## src/rtl/main_mem_arb_pkg.sv

```systemverilog
// Shared definitions for the main-memory arbiter: FSM encoding, requester IDs
// and the beat-counter width helper.
package main_mem_arb_pkg;

  typedef enum logic [1:0] {
    IDLE   = 2'd0,
    ACCESS = 2'd1,
    DONE   = 2'd2
  } arb_state_e;

  localparam logic REQ_I = 1'b0;
  localparam logic REQ_D = 1'b1;

  // Ceiling log2; used to size the burst beat counter.
  function automatic int unsigned clog2(input int unsigned value);
    int unsigned result;
    result = 0;
    for (int i = 0; i < 32; i++) begin
      if ((32'd1 << i) < value) begin
        result = i + 1;
      end
    end
    return result;
  endfunction

endpackage

```

## src/rtl/rr_arb2.sv

```systemverilog
// Two-way round-robin grant. Purely combinational; the last-served pointer is
// held by the parent. update qualifies the grant so it is only issued when the
// parent can accept a new owner.
module rr_arb2
  import main_mem_arb_pkg::*;
(
  input  logic [1:0] req,
  input  logic       last_served,
  input  logic       update,
  output logic [1:0] grant
);

  // On a tie the side that was not served last wins.
  always_comb begin
    grant = 2'b00;
    if (update) begin
      if (req == 2'b11) begin
        grant = (last_served == REQ_I) ? 2'b10 : 2'b01;
      end else begin
        grant = req;
      end
    end
  end

endmodule

```

## src/rtl/main_mem_arbiter.sv

```systemverilog
// Arbitrates one single-port main memory between the I-side refill path and the
// D-side cache path. Reads are BLOCK_WORDS-beat aligned bursts, writes are a
// single unaligned word. Optional performance counters are enabled by defining
// MAIN_MEM_ARB_PERF_EN.
module main_mem_arbiter
  import main_mem_arb_pkg::*;
#(
  parameter int unsigned ADDR_W      = 10,
  parameter int unsigned DATA_W      = 32,
  parameter int unsigned BLOCK_WORDS = 4
) (
  input  logic              clk,
  input  logic              reset,
  input  logic              i_req,
  input  logic [ADDR_W-1:0] i_addr,
  output logic              i_gnt,
  output logic [DATA_W-1:0] i_rdata,
  output logic              i_rvalid,
  output logic              i_done,
  input  logic              d_req,
  input  logic              d_we,
  input  logic [ADDR_W-1:0] d_addr,
  input  logic [DATA_W-1:0] d_wdata,
  output logic              d_gnt,
  output logic [DATA_W-1:0] d_rdata,
  output logic              d_rvalid,
  output logic              d_done,
  output logic              mem_en,
  output logic              mem_we,
  output logic [ADDR_W-1:0] mem_addr,
  output logic [DATA_W-1:0] mem_wdata,
  input  logic [DATA_W-1:0] mem_rdata,
  input  logic              mem_ready,
  output logic              busy
`ifdef MAIN_MEM_ARB_PERF_EN
  ,
  output logic [15:0]       perf_i_grants,
  output logic [15:0]       perf_d_grants,
  output logic [15:0]       perf_conflicts
`endif
);

  localparam int unsigned BeatW = clog2(BLOCK_WORDS);
  localparam logic [BeatW-1:0] LastBeat = BeatW'(BLOCK_WORDS - 1);

  arb_state_e        state_q, state_d;
  logic              winner_q;
  logic              last_q;
  logic [ADDR_W-1:0] addr_q;
  logic              we_q;
  logic [DATA_W-1:0] wdata_q;
  logic [BeatW-1:0]  beat_q;
  logic              i_gnt_q, d_gnt_q;
  logic              i_rvalid_q, d_rvalid_q;
  logic              i_done_q, d_done_q;
  logic [DATA_W-1:0] i_rdata_q, d_rdata_q;
  logic [1:0]        grant;

  rr_arb2 u_rr_arb2 (
    .req         ({d_req, i_req}),
    .last_served (last_q),
    .update      (state_q == IDLE),
    .grant       (grant)
  );

  // Next-state decode.
  always_comb begin
    state_d = state_q;
    unique case (state_q)
      IDLE: begin
        if (grant != 2'b00) state_d = ACCESS;
      end
      ACCESS: begin
        if (mem_ready && (we_q || beat_q == LastBeat)) state_d = DONE;
      end
      DONE:    state_d = IDLE;
      default: state_d = IDLE;
    endcase
  end

  // State register, request latch, beat counter and registered per-side outputs.
  always_ff @(posedge clk) begin
    if (!reset) begin
      state_q    <= IDLE;
      winner_q   <= REQ_I;
      last_q     <= REQ_D;  // so the I side wins the first tie
      addr_q     <= '0;
      we_q       <= 1'b0;
      wdata_q    <= '0;
      beat_q     <= '0;
      i_gnt_q    <= 1'b0;
      d_gnt_q    <= 1'b0;
      i_rvalid_q <= 1'b0;
      d_rvalid_q <= 1'b0;
      i_done_q   <= 1'b0;
      d_done_q   <= 1'b0;
      i_rdata_q  <= '0;
      d_rdata_q  <= '0;
    end else begin
      state_q    <= state_d;
      i_rvalid_q <= 1'b0;
      d_rvalid_q <= 1'b0;
      i_done_q   <= 1'b0;
      d_done_q   <= 1'b0;
      unique case (state_q)
        IDLE: begin
          beat_q <= '0;
          if (grant != 2'b00) begin
            winner_q <= grant[REQ_D];
            addr_q   <= grant[REQ_D] ? d_addr : i_addr;
            we_q     <= grant[REQ_D] & d_we;
            wdata_q  <= d_wdata;
            i_gnt_q  <= grant[REQ_I];
            d_gnt_q  <= grant[REQ_D];
          end
        end
        ACCESS: begin
          if (mem_ready) begin
            if (!we_q) begin
              beat_q <= beat_q + 1'b1;
              if (winner_q == REQ_D) begin
                d_rdata_q  <= mem_rdata;
                d_rvalid_q <= 1'b1;
              end else begin
                i_rdata_q  <= mem_rdata;
                i_rvalid_q <= 1'b1;
              end
            end
            if (state_d == DONE) begin
              i_done_q <= (winner_q == REQ_I);
              d_done_q <= (winner_q == REQ_D);
            end
          end
        end
        DONE: begin
          i_gnt_q <= 1'b0;
          d_gnt_q <= 1'b0;
          last_q  <= winner_q;
        end
        default: ;
      endcase
    end
  end

  // Memory-side strobes; everything is zero outside ACCESS.
  always_comb begin
    mem_en    = (state_q == ACCESS);
    mem_we    = mem_en & we_q;
    mem_addr  = '0;
    mem_wdata = '0;
    if (mem_en) begin
      mem_addr = we_q ? addr_q : {addr_q[ADDR_W-1:BeatW], beat_q};
      if (we_q) mem_wdata = wdata_q;
    end
  end

  assign i_gnt    = i_gnt_q;
  assign d_gnt    = d_gnt_q;
  assign i_rvalid = i_rvalid_q;
  assign d_rvalid = d_rvalid_q;
  assign i_done   = i_done_q;
  assign d_done   = d_done_q;
  assign i_rdata  = i_rdata_q;
  assign d_rdata  = d_rdata_q;
  assign busy     = (state_q != IDLE);

`ifdef MAIN_MEM_ARB_PERF_EN
  // Saturating grant and conflict counters.
  always_ff @(posedge clk) begin
    if (!reset) begin
      perf_i_grants  <= '0;
      perf_d_grants  <= '0;
      perf_conflicts <= '0;
    end else if (state_q == IDLE) begin
      if (grant[REQ_I] && perf_i_grants != 16'hFFFF) perf_i_grants <= perf_i_grants + 16'd1;
      if (grant[REQ_D] && perf_d_grants != 16'hFFFF) perf_d_grants <= perf_d_grants + 16'd1;
      if (i_req && d_req && perf_conflicts != 16'hFFFF) begin
        perf_conflicts <= perf_conflicts + 16'd1;
      end
    end
  end
`endif

endmodule

```

## config.mk

```make
export PLATFORM = asap7
export DESIGN_NAME = main_mem_arbiter
export DESIGN_NICKNAME = d
export VERILOG_FILES = /design/src/rtl/main_mem_arb_pkg.sv /design/src/rtl/rr_arb2.sv /design/src/rtl/main_mem_arbiter.sv
export SDC_FILE = /design/constraint.sdc
export NUM_CORES = 1
export LEC_CHECK = 0
export BUFFER_PORTS_ARGS = -buffer_cell BUFx3_ASAP7_75t_R
export CAP_MARGIN = 20
export CORE_MARGIN = 0.5
export CORE_UTILIZATION = 47
export CORNER = BC
export CTS_CLUSTER_SIZE = 20
export DETAILED_ROUTE_END_ITERATION = 6
export GPL_TIMING_DRIVEN = 0
export PLACE_DENSITY = 0.77
export SLEW_MARGIN = 20
export SYNTH_ARGS = -nofsm -noshare
export SYNTH_HDL_FRONTEND = slang
export SYNTH_SLANG_ARGS = --single-unit
```

## constraint.sdc

```tcl
# times in ps, capacitances in fF
create_clock -name clk -period 190 [get_ports clk]
set_input_delay 9.5 -clock clk [delete_from_list [all_inputs] [get_ports clk]]
set_output_delay 9.5 -clock clk [all_outputs]
set_load 0.5 [all_outputs]
```

==> impl_results.md, run 1 <==
- Vias: between 7,000 and 8,000
- CP most frequent cell: BUFx6f
- Yosys top cell area share: a little under half
- FMAX: approximately 4700 MHz
- Crit path kind: reg -> out
- Relative slew margins: between 80% and 90%
- Initial core utilization: around 47%
- Commonest non-fill, non-tap cell in the layout: BUFx2
- Total Wirelength: approximately 2.3 mm
- Adder-cell share of the synthesized area: 0%
- Reg-to-reg slack, setup: -3 ps
- Crit-path max FO: 5
- WHS Endpoint: addr_q[3]
- Area grow syn2layout: 65.6%
- DRC: 0
- Worst Setup Start Kind: flip-flop
- Site Rows: 46
- I/O Pins: a little over 200
- Max incr delay on CP: ~40 ps
- Congestion Overflow GR: 0
- GRT Util Overall: about 14%
- Die H: roughly 13 um
- Final total power: about 2.6 mW
- Core region area: around 150 sq um
- Synth cell types: 23
- FF-to-FF path depth: 8
- Largest area contributor in the netlist: DFFHQNx1
- Die W: around 13 um
- Syn avg cell area: 0.131 sq um
- Lkg Pwr: 83.0 nW
- Ant diodes: 0
- DP HPWL: ~1.2 mm
- Syn Nets: around 650
- CP cell instances: BUFx6f, INVx4, OR3x1, BUFx6f, BUFx6f, NOR2x1, BUFx3
- CTS max path bufs: 2
- Crit path arrival time: between 200 and 250 ps
- Hold Crit Start: i_addr[3]
- Post-synthesis xor/xnor area fraction: 0%
- Synth Flop Type: DFFHQNx1
- RSZ-0062 raised after global routing: true
- Clock Pin Slew Worst Setup and Hold Paths: 11 ps
- Req. time, crit path: ~180 ps
- Most frequent cells in the layout: BUFx2, BUFx3, DFFHQNx1
- Main combinational cell family by area after synthesis: simple AND/OR/NAND/NOR gates
- Mapped cell area: around 73 sq um
- Global-route wire length before repair: 3.17 mm
- CTS Buf Count: 17
- Slowest library cell on the worst path: DFFHQNx1
- FF-to-FF Start: state_q[1]
- Vias in the first global route: 6,954
- Clock sinks: between 100 and 150
- Setup WS post-layout: -23.0 ps
- Hold-critical path depth: 5
- Clk_skew: about 3.1 ps
- Worst-Margin Slew: about 45 ps
- M2 WL: roughly 750 um
- Ys Warns: 1
- Post-synthesis compound-gate area fraction: 18.3%
- Global placement routability congestion: 0.574
- Clk Tree Root Cell: BUFx4
- Share of cells above drive strength 1: ~64%
- Final Max Tran Viols: 0
- Worst vdd ir: roughly 7.8 mV
- Vias per cell: between 6 and 7
- Initial DRT Pass Iterations: 4
- Wire length per cell: a little under 2 um
- Number of port buffers: 203
- Max cap viols: 0
- TNS Setup: -828 ps
- Die Area: ~180 sq um
- H-tree depth: 4
- Final hold vios: 0
- Synth Register Bits: about 120
- Clk Latency, worst-skew pair: about 60 ps
- Failing checks: setup timing
- First-iteration detailed-routing DRC count: 148
- Simple-gate portion of the synthesized area: approximately a quarter
- # setup viols final: 67
- Synth area leaders: DFFHQNx1, OA211x2, NAND2x1, NOR2x1, INVx1
- Worst R2R End: wdata_q[6]
- Routed wl M3: between 1 and 1.5 mm
- Async SR Flop Fraction: 0%
- Register area share after synthesis: ~47%
- Largest net degree at the start of global routing: 17
- Period utilisation layout: 112%
- HP Class: in -> reg
- Outcome: complete, but fails checks
- DR WL M4: 227 um
- Nets: between 1,000 and 1,500
- PD cells: roughly 22,000 nW/um^2
- CTS tree: done
- Post-Synthesis Cells: ~560
- Minimum clock period: 213 ps
- Crit end category: output port
- Routed Antenna Nets: 0
-- metal layers --
layer | vias to the layer above | global-route usage (%) | part of all wire, %
M1 | 2821 | - | -
M2 | 3750 | 28.1 | 33
M3 | 563 | 29.9 | 53
M4 | 129 | 4.36 | 10
M5 | 2 | 4.22 | 3.6
M6 | 2 | 0 | 0.044
M7 | - | 0 | 0.044
-- timing repair --
item	in CTS	in global routing
cloned	5	1
hold endpoints to repair	119	53
gates resized for setup	50	25
hold buffers	180	77
setup buffers	7	2
setup endpoints to repair	44	131
pin swaps	2	3
-- metrics by stage --
stage | hold WS (ps) | setup WS, ps | area, sq um | cells | utilization [%]
floorplan | 20.6 | 12.7 | 73.2 | 559 | -
global placement | 31.1 | 0.188 | 93.6 | 854 | 60.7
detailed placement | 31.2 | -1.44 | 93.6 | 854 | 60.7
CTS | -23.8 | -21.0 | 114 | 1073 | 74.1
global route | 0.229 | -30.7 | 121 | 1153 | 78.6
finish | 2.67 | -23.0 | 121 | 1153 | 78.6
-- synthesized netlist by cell type (all sizes together), types with 2 or more instances --
cell type / n
DFFHQN: 119
NAND2: 112
OA211: 99
INV: 82
NOR2: 44
BUF: 43
OR3: 23
AND4: 11
OA21: 6
AND2: 5
AO21: 4
AO22: 3
AND3: 2
OR4: 2
-- worst max-delay path, delay by kind of cell (launching register included) --
kind	cells	cell delay (ps)
buffers and inverters	5	69
flip-flops	1	39
AND/OR/NAND/NOR	2	32
-- cells by family (layout without fill, tap and decap cells) --
group	after synthesis	count (layout)
simple gates	200	200
flops	119	119
buf+inv	125	627
compound gates	115	115
-- flip-flops by register name (all words and copies together) (netlist names), 2 cells and up --
register,flops
state_q,2
wdata_q,32
beat_q,2
addr_q,10
d_rdata,32
i_rdata,32
-- power by group --
group / leakage (nW) / switching [mW] / internal (mW)
Sequential: 19.3 / 0.0583 / 1.04
Combinational: 59.5 / 0.213 / 0.325
Clock: 4.24 / 0.373 / 0.641
Total: 83.0 / 0.645 / 2.00
-- layout make-up --
cell class	count	area (sq um)
sequential	119	34.7
inverter	82	3.66
fill	594	33.1
timing repair buffer	475	38.1
multi-input combinational	315	32.2
clock inverter	2	0.146
clock buffer	25	4.49
tap	92	2.68
buffer	43	5.18
-- how the worst max path moves through the flow --
stage | start | to | slack, ps | cells past startpoint
2_1_floorplan | state_q[1] | d_rdata[10] | 13 | 7
3_3_place_gp | state_q[1] | d_rdata[7] | 0.2 | 7
3_5_place_dp | state_q[1] | d_rdata[5] | -1 | 7
6_report | state_q[1] | mem_wdata[18] | -23 | 7
5_1_grt | state_q[1] | mem_wdata[17] | -31 | 7
4_1_cts | state_q[1] | mem_wdata[27] | -21 | 7
Power figures use the tool's default switching activity.
==> run 2: changes to the inputs <==
==> constraint.sdc (replaced) <==
# times in ps, capacitances in fF
create_clock -name clk -period 225 [get_ports clk]
set_input_delay 11.25 -clock clk [delete_from_list [all_inputs] [get_ports clk]]
set_output_delay 11.25 -clock clk [all_outputs]
set_load 0.5 [all_outputs]
==> run 2 against run 1 <==
- the run now ends clean
- non-clock buffer count up 10
- sequential power down 16%
- clock-buffer cell count unchanged
- final area down 1.4%
- cell count up 0.95%
- sequential share of layout area up 0.41 points
- power down 16%
- via count up 0.73%
- critical endpoint is now mem_wdata[10]
==> impl_results.md, run 2 (synthesis results as in run 1) <==
- Outcome: complete, no violations
- Relative slew margins: between 80% and 90%
- Sw Ratio: roughly a quarter
- Crit path kind: reg -> out
- Max cap viols: 0
- Top layer in use: M5
- Clock power frac: 38.4%
- Initial core utilization: a little under half
- PD cells: about 19,000 nW/um^2
- Setup WS post-layout: ~8.4 ps
- Congestion Overflow GR: 0
- Share of cells above drive strength 1: 62.8%
- Final hold vios: 0
- DRC: 0
- Minimum clock period: approximately 220 ps
- DP HPWL: between 1 and 1.5 mm
- Hold_ws: between 2 and 3 ps
- Worst Setup Start Kind: flip-flop
- Vias: roughly 7,300
- Lkg Pwr: around 81 nW
- Nets: between 1,000 and 1,500
- Setup WS pre-CTS: between 30 and 40 ps
- Clk Latency, worst-skew pair: 60 ps
- Hold Crit Start: i_addr[8]
- Wire length per cell: around 1.9 um
- Die H: 13.5 um
- Combinational power share: approximately a fifth
- FMAX: roughly 4600 MHz
- FF-to-FF Start: state_q[1]
- Filler instances: 637
- Worst-Margin Slew: ~45 ps
- Initial DRT Pass Iterations: 4
- Period utilisation layout: 96.3%
- Vias per cell: around 6.3
- # setup viols final: 0
- First-iteration detailed-routing DRC count: roughly 130
- M2 WL: 726 um
- CTS Buf Count: 17
- Clk Tree Root Cell: BUFx4
- Ant diodes: 0
- CTS tree: done
- Worst vdd ir: approximately 7.0 mV
- Switching pwr: 0.537 mW
- Number of port buffers: 203
- CTS max path bufs: 2
- DR WL M4: roughly 230 um
- Total Wirelength: 2.18 mm
- RSZ-0062 raised after global routing: false
- Crit end category: output port
- Clock sinks: between 100 and 150
- Final Max Tran Viols: 0
- Global-route wire length before repair: about 3 mm
- GRT Util Overall: 13.0%
- Routed Antenna Nets: 0
- HP Class: in -> reg
- Global placement routability congestion: about 0.57
- Post-DP Area: roughly 94 sq um
- Die Area: 182 sq um
- Routed wl M3: ~1.1 mm
- Core region area: between 150 and 200 sq um
- Internal: 1.69 mW
- I/O Pins: ~210
- Most frequent cells in the layout: BUFx2, BUFx3, DFFHQNx1
- Crit path arrival time: ~210 ps
- Vias in the first global route: about 6,700
- Die W: 13.5 um
- Req. time, crit path: ~210 ps
- Crit-path max FO: 8
- Commonest non-fill, non-tap cell in the layout: BUFx2
- Sequential power share: slightly above 40%
- Area grow syn2layout: 63.2%
- Clk_skew: roughly 2.7 ps
- Clock Pin Slew Worst Setup and Hold Paths: slightly below 10 ps
- Site Rows: 46
- Largest net degree at the start of global routing: 17
- H-tree depth: 4
- Critical Path Start: state_q[0]
- Design area: 119 sq um
[run 2: cell count changes in the layout (fill, tap and decap cells not counted), moves of 5 or more]
cell / previous run / this run
BUFx6f: 18 / 7
BUFx3: 211 / 221
BUFx12f: 5 / 0
NOR2x2: 16 / 0
NOR2x1: 28 / 44
BUFx2: 280 / 296
[run 2: critical path: stages, from the launching register on]
cell and delay, ps:
DFFHQNx2 57, OR3x2 43, BUFx4f 22, NOR2x1 9, BUFx3 13
[run 2: routing by layer]
metal,track usage (%),vias to the layer above
M7,0,-
M1,-,2845
M4,5.07,129
M3,27.5,553
M6,0,0
M5,4.06,0
M2,26.6,3793
[run 2: path summary, 6_finish.rpt]
kind / cells after the start / slack [ps] / endpoint
setup / recovery: 4 / 8 / mem_wdata[10]
hold / removal: 5 / 3 / addr_q[8]
setup reg to reg: 10 / 16 / addr_q[2]
hold reg to reg: 1 / 45 / i_done
[run 2: what timing repair did]
item,CTS,global route
resized for setup,6,15
cloned,1,3
hold buffers,177,97
endpoints found under the hold margin,117,44
pin swaps,1,1
setup buffers,1,5
endpoints found under the setup margin,32,40
[run 2: cell type report]
cell class	count	area, sq um	area share [%]
clock inverter	2	0.146	0.122
multi-input combinational	316	31.4	26.2
timing repair buffer	486	38.7	32.4
buffer	42	3.78	3.16
inverter	82	3.65	3.05
sequential	119	34.7	29.1
clock buffer	25	4.49	3.76
tap	92	2.68	2.25
[run 2: stage by stage]
step	TNS, ps	std cells	power, mW	util (%)
after floorplan	0	559	1.14	-
after global placement	0	854	1.25	60.7
after detailed placement	0	854	1.26	60.7
after CTS	-72.4	1059	2.17	72.2
after global routing	0	1164	2.28	77.5
final	0	1164	2.23	77.5
[run 2: power by group through the flow]
| stage | sequential, mW | combinational [mW] | clock, mW |
|---|---|---|---|
| after floorplan | 0.939 | 0.199 | 0 |
| after CTS | 0.922 | 0.394 | 0.857 |
| after global placement | 0.942 | 0.312 | 0 |
| after global routing | 0.926 | 0.464 | 0.887 |
| final | 0.924 | 0.448 | 0.857 |
| after detailed placement | 0.943 | 0.315 | 0 |
